## src/rtl/lvl_hs_src_pkg.sv

```systemverilog
// Shared definitions for the level-handshake source: FSM encoding and defaults.
package lvl_hs_src_pkg;

  typedef enum logic [1:0] {
    ST_IDLE   = 2'b00,
    ST_REQ_HI = 2'b01,
    ST_REQ_LO = 2'b10
  } state_t;

  localparam int DEF_DATA_WIDTH = 8;
  localparam int DEF_NUM_STAGES = 2;

endpackage

```

## src/rtl/lvl_hs_src_bit_sync.sv

```systemverilog
// Multi-flop single-bit synchronizer with synchronous active-high reset.
module lvl_hs_src_bit_sync #(
  parameter int NUM_STAGES = 2
) (
  input  logic clk,
  input  logic rst,
  input  logic d,
  output logic q
);

  logic [NUM_STAGES-1:0] sync_q;

  // Shift the asynchronous input through the flop chain.
  always_ff @(posedge clk) begin
    if (rst) begin
      sync_q <= '0;
    end else begin
      sync_q <= {sync_q[NUM_STAGES-2:0], d};
    end
  end

  assign q = sync_q[NUM_STAGES-1];

endmodule

```

## src/rtl/lvl_hs_src.sv

```systemverilog
// Source side of a 4-phase REQ/ACK level handshake with a one-deep pending
// buffer and sticky overflow flag.
//
// Handshake: REQ rises with DATA_OUT already stable; the far side raises ACK
// once it has taken the word; REQ then falls; the far side drops ACK; only
// then is the cycle complete (DONE) and a new word may be launched. All
// decisions use the locally synchronized ack_s, never the raw ACK.
module lvl_hs_src
  import lvl_hs_src_pkg::*;
#(
  parameter int DATA_WIDTH = DEF_DATA_WIDTH,
  parameter int NUM_STAGES = DEF_NUM_STAGES
) (
  input  logic                  CLK,
  input  logic                  RST,
  input  logic                  PULSE_IN,
  input  logic [DATA_WIDTH-1:0] DATA_IN,
  input  logic                  ACK,
  input  logic                  OVF_CLR,
  output logic                  REQ,
  output logic [DATA_WIDTH-1:0] DATA_OUT,
  output logic                  BUSY,
  output logic                  DONE,
  output logic                  OVF
);

  state_t                  state;
  state_t                  state_n;
  logic                    ack_s;
  logic                    pend_vld;
  logic [DATA_WIDTH-1:0]   pend_data;

  logic                    launch_ok;
  logic                    launch;
  logic [DATA_WIDTH-1:0]   launch_data;
  logic                    pulse_direct;
  logic                    pend_take;
  logic                    pulse_store;
  logic                    pulse_drop;

  lvl_hs_src_bit_sync #(
    .NUM_STAGES(NUM_STAGES)
  ) u_ack_sync (
    .clk(CLK),
    .rst(RST),
    .d  (ACK),
    .q  (ack_s)
  );

  // Launch arbitration, pending-buffer bookkeeping and next-state selection.
  always_comb begin
    launch_ok    = 1'b0;
    launch       = 1'b0;
    launch_data  = DATA_IN;
    pulse_direct = 1'b0;
    pend_take    = 1'b0;
    pulse_store  = 1'b0;
    pulse_drop   = 1'b0;
    state_n      = state;

    // A launch is allowed from IDLE, or straight out of a completing REQ_LO,
    // and only while the synchronized ACK is low (a stale ACK holds it off).
    launch_ok    = !ack_s && ((state == ST_IDLE) || (state == ST_REQ_LO));
    launch       = launch_ok && (pend_vld || PULSE_IN);
    launch_data  = pend_vld ? pend_data : DATA_IN;
    // Pending word wins; a simultaneous pulse then refills the buffer.
    pulse_direct = launch && !pend_vld;
    pend_take    = launch && pend_vld;
    pulse_store  = PULSE_IN && !pulse_direct && (!pend_vld || pend_take);
    pulse_drop   = PULSE_IN && !pulse_direct && pend_vld && !pend_take;

    case (state)
      ST_IDLE: begin
        if (launch) state_n = ST_REQ_HI;
      end
      ST_REQ_HI: begin
        if (ack_s) state_n = ST_REQ_LO;
      end
      ST_REQ_LO: begin
        if (!ack_s) state_n = launch ? ST_REQ_HI : ST_IDLE;
      end
      default: state_n = ST_IDLE;
    endcase
  end

  // State, REQ level, output word, pending buffer and sticky overflow.
  always_ff @(posedge CLK) begin
    if (RST) begin
      state     <= ST_IDLE;
      REQ       <= 1'b0;
      DATA_OUT  <= '0;
      pend_vld  <= 1'b0;
      pend_data <= '0;
      OVF       <= 1'b0;
    end else begin
      state    <= state_n;
      REQ      <= (state_n == ST_REQ_HI);
      if (launch) DATA_OUT <= launch_data;
      pend_vld <= (pend_vld && !pend_take) || pulse_store;
      if (pulse_store) pend_data <= DATA_IN;
      // Set has priority over clear so no drop event is ever lost.
      if (pulse_drop) begin
        OVF <= 1'b1;
      end else if (OVF_CLR) begin
        OVF <= 1'b0;
      end
    end
  end

  assign DONE = (state == ST_REQ_LO) && !ack_s;
  assign BUSY = (state != ST_IDLE) || pend_vld;

endmodule

```

## config.mk

```make
export PLATFORM = asap7
export DESIGN_NAME = lvl_hs_src
export DESIGN_NICKNAME = d
export VERILOG_FILES = /design/src/rtl/lvl_hs_src_pkg.sv /design/src/rtl/lvl_hs_src_bit_sync.sv /design/src/rtl/lvl_hs_src.sv
export SDC_FILE = /design/constraint.sdc
export NUM_CORES = 1
export LEC_CHECK = 0
export BUFFER_PORTS_ARGS = -buffer_cell BUFx2_ASAP7_75t_R
export CAP_MARGIN = 10
export CELL_PAD_IN_SITES_DETAIL_PLACEMENT = 2
export CELL_PAD_IN_SITES_GLOBAL_PLACEMENT = 2
export CORE_AREA = 0.5 0.5 5.6 9.6
export CORNER = BC
export CTS_CLUSTER_DIAMETER = 40
export DETAILED_ROUTE_END_ITERATION = 16
export DIE_AREA = 0 0 6.1 10.1
export GPL_ROUTABILITY_DRIVEN = 0
export GPL_TIMING_DRIVEN = 0
export PLACE_DENSITY = 0.73
export SYNTH_ARGS = -nofsm -noshare
export SYNTH_HDL_FRONTEND = slang
export SYNTH_SLANG_ARGS = --single-unit
```

## constraint.sdc

```tcl
# times in ps, capacitances in fF
create_clock -name CLK -period 220 [get_ports CLK]
set_clock_uncertainty 20 [all_clocks]
set_input_delay 44 -clock CLK [delete_from_list [all_inputs] [get_ports CLK]]
set_output_delay 44 -clock CLK [all_outputs]
set_load 2 [all_outputs]
```

After elaboration in Yosys (flattened, before gate mapping)
Cells that the tools add are included.

storage, ports and cells
  register bits after elaboration = 23
  input bits = 13
  output and inout port bits = 12
  logic and storage cells = 40

cells by class
  equal/unequal tests = 3
  muxes and demuxes = 8
  reductions and logical operators = 22

operators with widths
  cell                number
  $logic_and 1x1->1   10
  $mux 8              1
  $mux 2              3
  $pmux 2 s3          1
  $logic_or 1x1->1    5
  $eq 2x1->1 const B  2
  $logic_not 1->1     4
  $reduce_bool 2->1   2
  $mux 1              3
  $eq 2x2->1 const B  1
  $logic_not 2->1     1

Depth between registers and ports, before layout
Gate-level depths: netlist (run 1).

  depth in word-level cells = 10
  depth in mapped cells = 6
  gate-level depth less buffers = 4

By module
From an unflattened synthesis (run 1), not the netlist that was laid out.

unflattened totals
  cell total of the unflattened synthesis = 122
  area, all modules = 15.294 um^2

modules (own cells, without submodules)
  module               instances  cells an instance  area each (um^2)  sequential area each (um^2)
  lvl_hs_src           1          116                14.376            5.832
  lvl_hs_src_bit_sync  1          6                  0.919             0.583

Worst setup path after synthesis (run 1)
No wires, ideal clock.

  path type = register -> register
  start = reg u_ack_sync.sync_q[1]
  end = reg DATA_OUT[6]
  library setup time = 15.2 ps
  data arrival time = 138.8 ps
  required time = 184.8 ps
  setup slack = 46.1 ps
  cell stages (with the launch flop) = 7
  path buffers = 2
  clock period less this slack = 173.9 ps
  cell sequence = DFFHQNx1 > NAND2x2 > AO21x2 > BUFx6f > BUFx12f > NAND2x2 > OA211x2

on the way
  longest elaborated chain between the ends = 3

RTL lines
  item                    RTL line                   RTL
  from (decl)             lvl_hs_src_bit_sync.sv:11  logic [NUM_STAGES-1:0] sync_q;
  from (signal assigned)  lvl_hs_src_bit_sync.sv:18  sync_q <= {sync_q[NUM_STAGES-2:0], d};
  $logic_not 1->1         lvl_hs_src.sv:63           launch_ok = !ack_s && ((state == ST_IDLE) || (state == ST_REQ_LO));
  $logic_and 1x1->1       lvl_hs_src.sv:63
  $logic_and 1x1->1       lvl_hs_src.sv:64           launch = launch_ok && (pend_vld || PULSE_IN);
  to (signal assigned)    lvl_hs_src.sv:98           if (launch) DATA_OUT <= launch_data;
  to (decl)               lvl_hs_src.sv:21           output logic [DATA_WIDTH-1:0] DATA_OUT,

Every way passes these cells.
A chain may end at the register's enable or synchronous reset.

Worst setup path in the final report (run 1)
  start = reg pend_vld
  end = out BUSY

on the way
  longest elaborated chain between the ends = 1

RTL lines
  item                    RTL line           RTL
  from (decl)             lvl_hs_src.sv:30   logic pend_vld;
  from (signal assigned)  lvl_hs_src.sv:99   pend_vld <= (pend_vld && !pend_take) || pulse_store;
  $logic_or 1x1->1        lvl_hs_src.sv:111  assign BUSY = (state != ST_IDLE) || pend_vld;
  to (decl)               lvl_hs_src.sv:22   output logic BUSY,

Every way passes these cells.

==> summary.md, run 1 <==
| Metric | Value |
|---|---|
| Placed instance area | `18.53 um^2` |
| Total nets after synthesis | `about 130` |
| Transition time of the tightest slew-check pin | `59.20 ps` |
| Number of antenna repair diodes | `0` |
| Via-to-Cell Ratio | `roughly 5.0` |
| Yosys reg bits | `22` |
| Drt initial violations | `14` |
| Sequential cell area fraction in the yosys report | `a little over two fifths` |
| Max-slew headroom | `between 80% and 90%` |
| Largest voltage drop on the vdd net | `roughly 5.5 mV` |
| Number of max-slew violations in the final report | `0` |
| Total Nets Final | `160` |
| Result of the run | `finished, final reports clean` |
| Grt ovf | `0` |
| Finished layout cell area | `about 19 um^2` |
| Required time of the worst setup path | `about 160 ps` |
| Fraction of layout cells with a size suffix above 1 | `a little under half` |
| Number of levels the H-tree was split into | `1` |
| Hold-critical path endpoint | `OVF` |
| Max-Cap Viols | `0` |
| Synthesized-area fraction occupied by ao, oa, aoi and oai cells | `between 10% and 20%` |
| Antenna Nets Post-Route | `0` |
| End-of-flow core utilization | `a little over two fifths` |
| Clock tree from TritonCTS | `done` |
| All-layer global routing usage | `6.456%` |
| Cells on worst reg2reg path | `4` |
| Final count of negative-setup-slack endpoints | `0` |
| Hold Violations, Final | `0` |
| Number of global-route vias before repair | `about 1200` |
| Total instance count after detailed placement | `~210` |
| Wire length of the first global-routing pass | `just under 500 um` |
| Time the worst path needs with I/O delays and setup | `210.3 ps` |
| Most common library cell in the layout ignoring fill and taps | `BUFx2_ASAP7_75t_R` |
| Hold Startpoint | `OVF_CLR` |
| Syn Std Cell Area | `~15 um^2` |
| Total negative setup slack | `0 ps` |
| Total number of vias | `approximately 1000` |
| Area of the placeable core | `between 40 and 50 um^2` |
| Register-to-Register Setup Slack | `approximately 35 ps` |
| Startpoint Class | `flop` |
| Relative contribution of sequential cells to total power | `between 50% and 60%` |
| Switching part of the total | `roughly 30%` |
| Post-route insts no fill | `211` |
| Detail-routed net length per standard cell | `approximately 1.4 um` |
| Worst-path clk slew | `27 ps` |
| Maximum number of pins on one net before global-route repair | `12` |
| Number of standard-cell rows in the floorplan | `33` |
| Initial core utilization | `between 30 and 40%` |
| Post-synthesis cell type count | `26` |
| Share of synthesized cell area in and, or, nand and nor gates | `a little under a quarter` |
| Period utilisation layout | `95.59%` |
| IO Count | `25` |
| Type of element capturing the critical path | `output pin` |
| Clock network power share | `between 10% and 20%` |
| Cell Pwr Density | `~18000 mW/mm^2` |
| Combinational family with the most area after synthesis | `simple AND/OR/NAND/NOR gates` |
| Number of cells on the worst hold path | `3` |
| Number of warning messages in the yosys log | `1` |
| DIE WIDTH | `6.100 um` |
| Cell chosen for the clock root | `BUFx2_ASAP7_75t_R` |
| Overall die area | `61.61 um^2` |
| Avg Cell Area, Syn | `around 0.13 um^2` |
| Die Y | `between 10 and 15 um` |
| Class of the tightest hold or removal check | `input port to flop` |
| Relative contribution of combinational cells to total power | `28.9%` |
| Number of iterations in the first detailed-routing pass | `4` |
| Number of cells upsized or downsized after cts | `0` |
| Critical path type | `flop to output pin` |
| Beginning of the worst register-to-register path | `REQ` |
| Total of buffers placed on input and output ports | `24` |
| Number of fill cells | `~300` |
| Final HPWL from detailed placement | `about 230 um` |
| Clock Tree Buf Depth | `2` |
| Switch Pwr | `around 100 uW` |
| Synthesized instance count | `around 120` |
| Worst setup margin | `a little under 10 ps` |
| Clock tree sinks | `22` |
| Max Clock Freq | `roughly 4800 MHz` |
| Number of DRC violations after detailed routing | `0` |
| LEAKAGE | `between 0.01 and 0.015 uW` |
| Area grow syn2layout | `27.77%` |
| Commonest non-fill, non-tap cells in the layout | `BUFx2_ASAP7_75t_R (31), DFFHQNx1_ASAP7_75t_R (22), INVx1_ASAP7_75t_R (21), OA211x2_ASAP7_75t_R (15), AND2x2_ASAP7_75t_R (9)` |
| Sum of routed wire length over all layers | `~290 um` |
| Clock latency on the worst-skew pair | `between 30 and 40 ps` |
| Post-synthesis share of cell area spent on xor and xnor gates | `roughly 2.3%` |
| Number of buffers added by the clock tree synthesis step | `3` |
| Share of synthesized cell area in full adder, half adder and majority cells | `less than 1%` |
| End of the worst register-to-register path | `pend_data[6]` |
| Cell internal pwr | `around 240 uW` |
| Setup repair after global routing missed its margin | `no` |
| Worst slack at placement | `29.54 ps` |
| CP Data Arrival Time | `146 ps` |
| Worst-path maximum fanout | `10` |
==> cell families after synthesis <==
family / after synthesis
compound gates: 27
fa+ha+maj: 1
flops: 22
simple gates: 36
buf+inv: 27
xor+xnor: 2
==> stage by stage <==
step / hold slack [ps] / total power, uW
finish: 5.223 / 342.7
detailed placement: 15.50 / 284.6
CTS: 5.078 / 345.7
floorplan: 12.41 / 260.5
global placement: 14.82 / 282.8
global route: 6.035 / 353.2
==> critical path, stage by stage (launching register included) <==
cell and delay, ps:
DFFHQNx1_ASAP7_75t_R 42, BUFx2_ASAP7_75t_R 25, AND3x1_ASAP7_75t_R 21, INVx1_ASAP7_75t_R 6
BUFx2_ASAP7_75t_R 15
==> power by group through the flow <==
| stage | Combinational, uW | Sequential (uW) | Clock, uW |
|---|---|---|---|
| 2_1_floorplan | 75.3 | 185 | 0 |
| 3_3_place_gp | 96.9 | 186 | 0 |
| 5_1_grt | 104 | 181 | 68.0 |
| 4_1_cts | 99.5 | 180 | 65.8 |
| 3_5_place_dp | 98.4 | 186 | 0 |
| 6_report | 99.1 | 180 | 63.7 |
==> state kept, by name (all words and copies together), names as in the netlist <==
signal,count
DATA_OUT,8
OVF,1
REQ,1
pend_data,8
pend_vld,1
state,1
u_ack_sync.sync_q,2
==> cell usage after synthesis <==
library cell          count  share of area [%]
OR3x1_ASAP7_75t_R         8                4.7
NOR2x1_ASAP7_75t_R        4                2.4
AO21x2_ASAP7_75t_R        1               0.69
AOI21x1_ASAP7_75t_R       1               0.79
AND3x1_ASAP7_75t_R        2                1.2
OAI21x1_ASAP7_75t_R       1               0.79
BUFx6f_ASAP7_75t_R        1               0.98
XNOR2x2_ASAP7_75t_R       1                1.1
NAND2x1_ASAP7_75t_R       7                4.1
AO21x1_ASAP7_75t_R        8                4.7
MAJx2_ASAP7_75t_R         1               0.88
OR2x2_ASAP7_75t_R         1               0.59
OR4x1_ASAP7_75t_R         1               0.69
INVx2_ASAP7_75t_R         1               0.39
DFFHQNx1_ASAP7_75t_R     22                 43
BUFx2_ASAP7_75t_R         2               0.98
INVx1_ASAP7_75t_R        21                6.2
NAND3x1_ASAP7_75t_R       1                1.1
NOR2x2_ASAP7_75t_R        1               0.98
BUFx12f_ASAP7_75t_R       1                1.8
XNOR2x1_ASAP7_75t_R       1                1.2
AND2x2_ASAP7_75t_R        9                5.3
OA211x2_ASAP7_75t_R      15                 12
INVx8_ASAP7_75t_R         1               0.98
OA21x2_ASAP7_75t_R        1               0.69
NAND2x2_ASAP7_75t_R       2                2.0
==> worst max-delay path by stage <==
| stage | startpoint | to | slack, ps |
|---|---|---|---|
| floorplan | u_ack_sync.sync_q[1] | DATA_OUT[6] | 46 |
| global placement | REQ | pend_data[7] | 32 |
| detailed placement | REQ | pend_data[3] | 30 |
| CTS | pend_vld | BUSY | 2 |
| global route | pend_vld | BUSY | 5 |
| finish | pend_vld | BUSY | 10 |
==> area by class of cell <==
type	instances	area [um^2]	share of cell area [%]
inverter	23	1.123	5.914
clock buffer	3	0.2187	1.152
timing repair buffer	27	1.983	10.45
multi-input combinational	66	6.765	35.64
buffer	4	0.5540	2.919
sequential	22	6.415	33.79
tap	66	1.925	10.14
==> repair_timing <==
item	CTS	global route
hold buffers	2	0
setup buffers	0	1
setup endpoints to repair	0	1
endpoints found under the hold margin	3	0
==> per-layer routing <==
metal | vias up | global-route usage, % | wire, um
M7 | - | 0 | 0
M6 | 0 | 0 | 0
M5 | 0 | 3.294 | 11
M4 | 15 | 1.506 | 12
M3 | 35 | 14.95 | 164
M2 | 566 | 11.15 | 97
M1 | 433 | - | -
No activity file was read; power rests on OpenSTA's default activity.
==> run 2: changes to the inputs <==
- PLACE_DENSITY: 0.73 -> not set
- PLACE_DENSITY_LB_ADDON: not set -> 0.25
==> run 2 against run 1 <==
  * Critical path type unchanged
  * Final cell count is the same
  * Largest cell class unchanged
  * Critical path depth is the same
  * Utilization is essentially flat
  * Power grew 0.29%
  * Non-clock buffer count is the same
  * Combinational power is essentially flat
  * Cell area is essentially flat
  * First-iteration DRC count grew 100%
  * Register-to-register slack lost 3 ps
  * Critical endpoint unchanged
  * Sequential power is essentially flat
  * Global-route usage shrank 0.20 points
  * Largest power group unchanged
==> summary.md, run 2 (synthesis results as in run 1) <==
| Metric | Value |
|---|---|
| Result of the run | `finished, final reports clean (unchanged)` |
| Hold Violations, Final | `0 (unchanged)` |
| All-layer global routing usage | `6.259% (was 6.456%)` |
| Post-route insts no fill | `211 (unchanged)` |
| Area grow syn2layout | `27.87% (was 27.77%)` |
| Cell chosen for the clock root | `BUFx2_ASAP7_75t_R (unchanged)` |
| Number of global-route vias before repair | `1146 (was 1155)` |
| Number of iterations in the first detailed-routing pass | `2 (was 4)` |
| Routed wire length on M4 | `12 um (unchanged)` |
| Total number of vias | `1053 (was 1049)` |
| IO Count | `25 (unchanged)` |
| Register-to-Register Setup Slack | `32 ps (was 35 ps)` |
| Area of the placeable core | `44.75 um^2 (unchanged)` |
| Period utilisation layout | `95.47% (was 95.59%)` |
| Final HPWL from detailed placement | `225.6 um (was 233 um)` |
| Drt initial violations | `28 (was 14)` |
| M3 Routed Length | `159 um (was 164 um)` |
| CP Data Arrival Time | `146 ps (about the same)` |
| Hold Startpoint | `OVF_CLR (unchanged)` |
| LEAKAGE | `0.01120 uW (was 0.01116 uW)` |
| Hold-critical path endpoint | `OVF (unchanged)` |
| Critical path type | `flop to output pin (unchanged)` |
| Total instance count after detailed placement | `205 (unchanged)` |
| Sum of routed wire length over all layers | `285 um (unchanged)` |
| Beginning of the worst register-to-register path | `pend_vld (was REQ)` |
| Cells on worst reg2reg path | `5 (was 4)` |
| Final Total Pwr | `343.7 uW (was 342.7 uW)` |
| DIE WIDTH | `6.100 um (unchanged)` |
| Highest metal layer with signal wires | `M5 (unchanged)` |
| Placed instance area | `18.53 um^2 (unchanged)` |
| Detail-routed net length per standard cell | `1.351 um (unchanged)` |
| Startpoint Class | `flop (unchanged)` |
| Overall die area | `61.61 um^2 (unchanged)` |
| Commonest non-fill, non-tap cells in the layout | `BUFx2_ASAP7_75t_R (30), DFFHQNx1_ASAP7_75t_R (22), INVx1_ASAP7_75t_R (21), OA211x2_ASAP7_75t_R (15), AND2x2_ASAP7_75t_R (9) (was BUFx2_ASAP7_75t_R (31), DFFHQNx1_ASAP7_75t_R (22), INVx1_ASAP7_75t_R (21), OA211x2_ASAP7_75t_R (15), AND2x2_ASAP7_75t_R (9))` |
| Wire length of the first global-routing pass | `482 um (unchanged)` |
| Number of antenna repair diodes | `0 (unchanged)` |
| Max-Cap Viols | `0 (unchanged)` |
| Total Nets Final | `160 (unchanged)` |
| Time the worst path needs with I/O delays and setup | `210.0 ps (was 210.3 ps)` |
| Initial core utilization | `33.20% (unchanged)` |
| Maximum number of pins on one net before global-route repair | `12 (unchanged)` |
| Class of the tightest hold or removal check | `input port to flop (unchanged)` |
| Worst-path maximum fanout | `10 (unchanged)` |
| Number of buffers added by the clock tree synthesis step | `3 (unchanged)` |
| Finished layout cell area | `19.00 um^2 (was 18.98 um^2)` |
| Worst-path clk slew | `27 ps (about the same)` |
| Grt ovf | `0 (unchanged)` |
| Number of max-slew violations in the final report | `0 (unchanged)` |
| Total negative setup slack | `0 ps (unchanged)` |
| Type of element capturing the critical path | `output pin (unchanged)` |
| Die Y | `10.10 um (unchanged)` |
| Number of DRC violations after detailed routing | `0 (unchanged)` |
| Antenna Nets Post-Route | `0 (unchanged)` |
| Fraction of layout cells with a size suffix above 1 | `46.90% (unchanged)` |
| Min Hold Slack | `6.352 ps (was 5.223 ps)` |
| Number of standard-cell rows in the floorplan | `33 (unchanged)` |
| Cell Pwr Density | `18090 mW/mm^2 (was 18060 mW/mm^2)` |
| Routed M2 length | `104 um (was 97 um)` |
| Final count of negative-setup-slack endpoints | `0 (unchanged)` |
| Number of cells on the worst hold path | `3 (unchanged)` |
| Largest registers | `DATA_OUT (8), pend_data (8), u_ack_sync.sync_q (2) (unchanged)` |
| Transition time of the tightest slew-check pin | `61.05 ps (was 59.20 ps)` |
| Via-to-Cell Ratio | `4.991 (was 4.972)` |
| Number of fill cells | `297 (was 303)` |
| Setup repair after global routing missed its margin | `no (unchanged)` |
| Clock latency on the worst-skew pair | `35 ps (about the same)` |
| Clock Tree Buf Depth | `2 (unchanged)` |
| Largest voltage drop on the vdd net | `4.314 mV (was 5.471 mV)` |
| Required time of the worst setup path | `156 ps (about the same)` |
| Number of levels the H-tree was split into | `1 (unchanged)` |
| Most common library cell in the layout ignoring fill and taps | `BUFx2_ASAP7_75t_R (unchanged)` |
| End of the worst register-to-register path | `pend_data[5] (was pend_data[6])` |
| Total of buffers placed on input and output ports | `24 (unchanged)` |
| Max Clock Freq | `4761 MHz (was 4755 MHz)` |
| Clock tree from TritonCTS | `done (unchanged)` |
| Clock tree sinks | `22 (unchanged)` |
| Max-slew headroom | `80.92% (was 81.50%)` |
## run 2: cell count changes in the layout (fill, tap and decap cells not counted)
cell | before | now
BUFx3_ASAP7_75t_R | 1 | 2
BUFx2_ASAP7_75t_R | 31 | 30
## run 2: metal layers
layer,up-vias,track usage (%)
M1,433,-
M2,569,11.61
M3,36,14.59
M4,15,1.506
M5,0,2.196
M6,0,0
M7,-,0
## run 2: worst max-delay path, cell delays in order (launching register included)
cell	delay, ps
DFFHQNx1_ASAP7_75t_R	45
BUFx3_ASAP7_75t_R	23
AND3x1_ASAP7_75t_R	20
INVx1_ASAP7_75t_R	6
BUFx2_ASAP7_75t_R	15
## run 2: per-stage QoR
stage               util, %  setup slack (ps)
detailed placement    41.41             28.86
finish                42.46             9.973
CTS                   42.23             1.087
global placement      41.41             31.02
floorplan                 -             46.06
global route          42.46             4.487
## run 2: power by group
part           internal (uW)  switching (uW)
sequential               171            9.26
clock                   18.8            45.5
combinational           52.0            47.3
total                    242             102
## run 2: what timing repair did
item / CTS / global route
setup buffers: 0 / 1
endpoints found under the hold margin: 3 / 0
hold buffers: 2 / 0
setup endpoints to repair: 0 / 1
resized for setup: 0 / 1
## run 2: worst max-delay path by stage
stage / endpoint / slack (ps) / startpoint / cells after the start
finish: BUSY / 10 / pend_vld / 4
global route: BUSY / 4 / pend_vld / 4
CTS: BUSY / 1 / pend_vld / 4
detailed placement: pend_data[0] / 29 / REQ / 4
global placement: DATA_OUT[6] / 31 / PULSE_IN / 7
floorplan: DATA_OUT[6] / 46 / u_ack_sync.sync_q[1] / 6
## run 2: final cells by class
class	instances	area, um^2	share of cell area, %
sequential	22	6.415	33.77
timing repair buffer	27	1.983	10.44
inverter	23	1.123	5.909
clock buffer	3	0.2187	1.151
tap	66	1.925	10.13
multi-input combinational	66	6.765	35.61
buffer	4	0.5686	2.993
==> run 3: changes to the inputs <==
- CORE_AREA: 0.5 0.5 5.6 9.6 -> 0.5 0.5 5.4 9.1
- CTS_BUF_LIST: not set -> BUFx4_ASAP7_75t_R
- DIE_AREA: 0 0 6.1 10.1 -> 0 0 5.9 9.6
- clock period: 220 -> 250 ps (I/O delays scaled with it)
==> run 3 against run 2 <==
  * Power decreased by 8.7%
  * Die area decreased by 8.1%
  * Sequential power decreased by 12%
  * Worst setup slack improved by 14 ps
  * Final cell count decreased by 3.3%
  * Non-clock buffer count decreased by 3
  * Routed wire length increased by 2.8%
  * First-iteration DRC count decreased by 18%
  * Hold slack got worse by 6.1 ps
  * Critical path depth unchanged
  * Clock power increased by 7.3%
  * Sequential share of layout area increased by 0.50 points
  * Highest routed layer unchanged
==> summary.md, run 3 (synthesis results as in run 1) <==
| Metric | Value |
|---|---|
| Detail-routed net length per standard cell | `1.436 um (was 1.351 um)` |
| Relative contribution of sequential cells to total power | `50.6% (was 52.4%)` |
| Final Total Pwr | `313.7 uW (was 343.7 uW)` |
| Via-to-Cell Ratio | `5.123 (was 4.991)` |
| Sum of routed wire length over all layers | `293 um (was 285 um)` |
| Number of DRC violations after detailed routing | `0 (unchanged)` |
| Clock latency on the worst-skew pair | `40 ps (was 35 ps)` |
| LEAKAGE | `0.01105 uW (was 0.01120 uW)` |
| End of the worst register-to-register path | `pend_data[0] (was pend_data[5])` |
| Number of global-route vias before repair | `1184 (was 1146)` |
| Total number of vias | `1045 (was 1053)` |
| CP Data Arrival Time | `157 ps (was 146 ps)` |
| Number of cells on the worst hold path | `2 (was 3)` |
| Switching part of the total | `28.51% (was 29.71%)` |
| Total negative setup slack | `0 ps (unchanged)` |
| Routed wire length on M4 | `15 um (was 12 um)` |
| Drt initial violations | `23 (was 28)` |
| Total instance count after detailed placement | `201 (was 205)` |
| Number of fill cells | `304 (was 297)` |
| Class of the tightest hold or removal check | `input port to flop (unchanged)` |
| Clock Tree Buf Depth | `2 (unchanged)` |
| Number of buffers added to fix hold violations after cts | `0 (was 2)` |
| Crit-path cells | `BUFx2 -> AND3x1 -> INVx1 -> BUFx2 (was BUFx3 -> AND3x1 -> INVx1 -> BUFx2)` |
| Post-route insts no fill | `204 (was 211)` |
| Number of buffers added by the clock tree synthesis step | `3 (unchanged)` |
| Number of antenna repair diodes | `0 (unchanged)` |
| Required time of the worst setup path | `180 ps (was 156 ps)` |
| Number of standard-cell rows in the floorplan | `31 (was 33)` |
| Total of buffers placed on input and output ports | `24 (unchanged)` |
| Period utilisation layout | `approximately nine tenths` |
| Cell internal pwr | `224.3 uW (was 241.6 uW)` |
| Max Clock Freq | `4415 MHz` |
| Bufs and invs on worst path | `3 (unchanged)` |
| Max stage delay on crit path | `46 ps (was 45 ps)` |
| Critical path type | `flop to output pin (unchanged)` |
| Crit path max-delay family | `buffers and inverters (was flip-flops)` |
| Finished layout cell area | `18.72 um^2 (was 19.00 um^2)` |
| Routed M2 length | `95 um (was 104 um)` |
| Commonest non-fill, non-tap cells in the layout | `BUFx2_ASAP7_75t_R (26), DFFHQNx1_ASAP7_75t_R (22), INVx1_ASAP7_75t_R (21), OA211x2_ASAP7_75t_R (15), AND2x2_ASAP7_75t_R (9) (was BUFx2_ASAP7_75t_R (30), DFFHQNx1_ASAP7_75t_R (22), INVx1_ASAP7_75t_R (21), OA211x2_ASAP7_75t_R (15), AND2x2_ASAP7_75t_R (9))` |
| Cell chosen for the clock root | `BUFx4_ASAP7_75t_R (was BUFx2_ASAP7_75t_R)` |
| Number of max-slew violations in the final report | `0 (unchanged)` |
| Die Y | `9.600 um (was 10.10 um)` |
| Clock tree sinks | `22 (unchanged)` |
| Clock tree from TritonCTS | `done (unchanged)` |
| Result of the run | `finished, final reports clean (unchanged)` |
| Fraction of layout cells with a size suffix above 1 | `45.77% (was 46.90%)` |
| Area of the placeable core | `40.68 um^2 (was 44.75 um^2)` |
| Clock network power share | `22.0% (was 18.7%)` |
| Setup repair after global routing missed its margin | `no (unchanged)` |
| Most common library cell in the layout ignoring fill and taps | `BUFx2_ASAP7_75t_R (unchanged)` |
| M3 Routed Length | `171 um (was 159 um)` |
| Placed instance area | `18.41 um^2 (was 18.53 um^2)` |
| Worst-path maximum fanout | `10 (unchanged)` |
| End-of-flow core utilization | `46.02% (was 42.46%)` |
| Library cell contributing the largest single delay on the critical path | `DFFHQNx1_ASAP7_75t_R (unchanged)` |
| Max-slew headroom | `81.41% (was 80.92%)` |
| Wire length of the first global-routing pass | `488 um (was 482 um)` |
| Final count of negative-setup-slack endpoints | `0 (unchanged)` |
| Total Nets Final | `157 (was 160)` |
| Transition time of the tightest slew-check pin | `59.48 ps (was 61.05 ps)` |
| Maximum number of pins on one net before global-route repair | `12 (unchanged)` |
| Largest registers | `DATA_OUT (8), pend_data (8), u_ack_sync.sync_q (2) (unchanged)` |
| Hold Violations, Final | `0 (unchanged)` |
| Cell Pwr Density | `16760 mW/mm^2 (was 18090 mW/mm^2)` |
| Number of cells upsized or downsized after cts | `0 (unchanged)` |
| Time the worst path needs with I/O delays and setup | `about 230 ps` |
| All-layer global routing usage | `6.962% (was 6.259%)` |
| Relative contribution of combinational cells to total power | `27.4% (was 28.9%)` |
| Area grow syn2layout | `26.01% (was 27.87%)` |
| Antenna Nets Post-Route | `0 (unchanged)` |
| Number of iterations in the first detailed-routing pass | `2 (unchanged)` |
| Grt ovf | `0 (unchanged)` |
| Overall die area | `56.64 um^2 (was 61.61 um^2)` |
| IO Count | `25 (unchanged)` |
| Cells on worst reg2reg path | `4 (was 5)` |
| Worst-path clk slew | `19 ps (was 27 ps)` |
| Startpoint Class | `flop (unchanged)` |
| Hold-critical path endpoint | `REQ (was OVF)` |
| Hold Startpoint | `RST (was OVF_CLR)` |
| Number of levels the H-tree was split into | `1 (unchanged)` |
| Switch Pwr | `89.43 uW (was 102.1 uW)` |
| Max-Cap Viols | `0 (unchanged)` |
| DIE WIDTH | `5.900 um (was 6.100 um)` |
| Number of post-CTS setup repair buffers | `0 (unchanged)` |
| Type of element capturing the critical path | `output pin (unchanged)` |
| Register-to-Register Setup Slack | `63 ps (was 32 ps)` |
| Cell occurring most often along the worst timing path | `BUFx2_ASAP7_75t_R` |
| Beginning of the worst register-to-register path | `REQ (was pend_vld)` |
| Initial core utilization | `36.52% (was 33.20%)` |
| Largest voltage drop on the vdd net | `4.473 mV (was 4.314 mV)` |
| Final HPWL from detailed placement | `237.6 um (was 225.6 um)` |
## run 3: changes by cell type in the layout (fill, tap and decap cells not counted)
cell / previous run / this run
BUFx4_ASAP7_75t_R: 0 / 3
BUFx3_ASAP7_75t_R: 2 / 0
BUFx2_ASAP7_75t_R: 30 / 26
## run 3: worst max-delay path by stage
stage,start,end,slack [ps],cells past startpoint
finish,pend_vld,BUSY,23,4
global route,pend_vld,BUSY,20,4
CTS,pend_vld,BUSY,24,4
detailed placement,PULSE_IN,DATA_OUT[6],54,7
global placement,PULSE_IN,DATA_OUT[6],56,7
floorplan,u_ack_sync.sync_q[1],DATA_OUT[6],76,6
## run 3: layout make-up
cell class | count | area [um^2] | share of cell area, %
Multi-Input combinational cell | 66 | 6.765 | 36.14
Sequential cell | 22 | 6.415 | 34.27
Tap cell | 62 | 1.808 | 9.657
Timing Repair Buffer | 24 | 1.750 | 9.346
Inverter | 23 | 1.123 | 5.997
Buffer | 4 | 0.5540 | 2.960
Clock buffer | 3 | 0.3062 | 1.636
## run 3: worst reg2reg max path, stage delays in order, from the launching register on
cell and delay (ps):
DFFHQNx1_ASAP7_75t_R 51, NAND2x2_ASAP7_75t_R 24, XNOR2x1_ASAP7_75t_R 34, NOR2x2_ASAP7_75t_R 27, OA211x2_ASAP7_75t_R 31
## run 3: routing by layer
metal | vias up | share of wire, % | track usage (%)
M5 | 0 | 3.8 | 2.347
M2 | 565 | 32 | 11.64
M3 | 39 | 58 | 17.28
M1 | 426 | - | -
M7 | - | 0 | 0
M6 | 0 | 0 | 0
M4 | 15 | 5.1 | 1.890
## run 3: power by group through the flow
stage / Clock [uW] / Sequential [uW] / Combinational (uW)
after floorplan: 0 / 163 / 66.2
after global placement: 0 / 163 / 85.0
after detailed placement: 0 / 164 / 86.7
after CTS: 70.3 / 159 / 87.0
after global routing: 72.0 / 160 / 90.3
final: 69.0 / 159 / 85.9
## run 3: per-stage QoR
stage | setup slack [ps] | hold slack (ps)
3_3_place_gp | 55.56 | 13.55
6_report | 23.49 | 0.2846
2_1_floorplan | 76.06 | 12.41
3_5_place_dp | 54.49 | 13.95
5_1_grt | 20.03 | 0.7118
4_1_cts | 23.85 | 0.9532
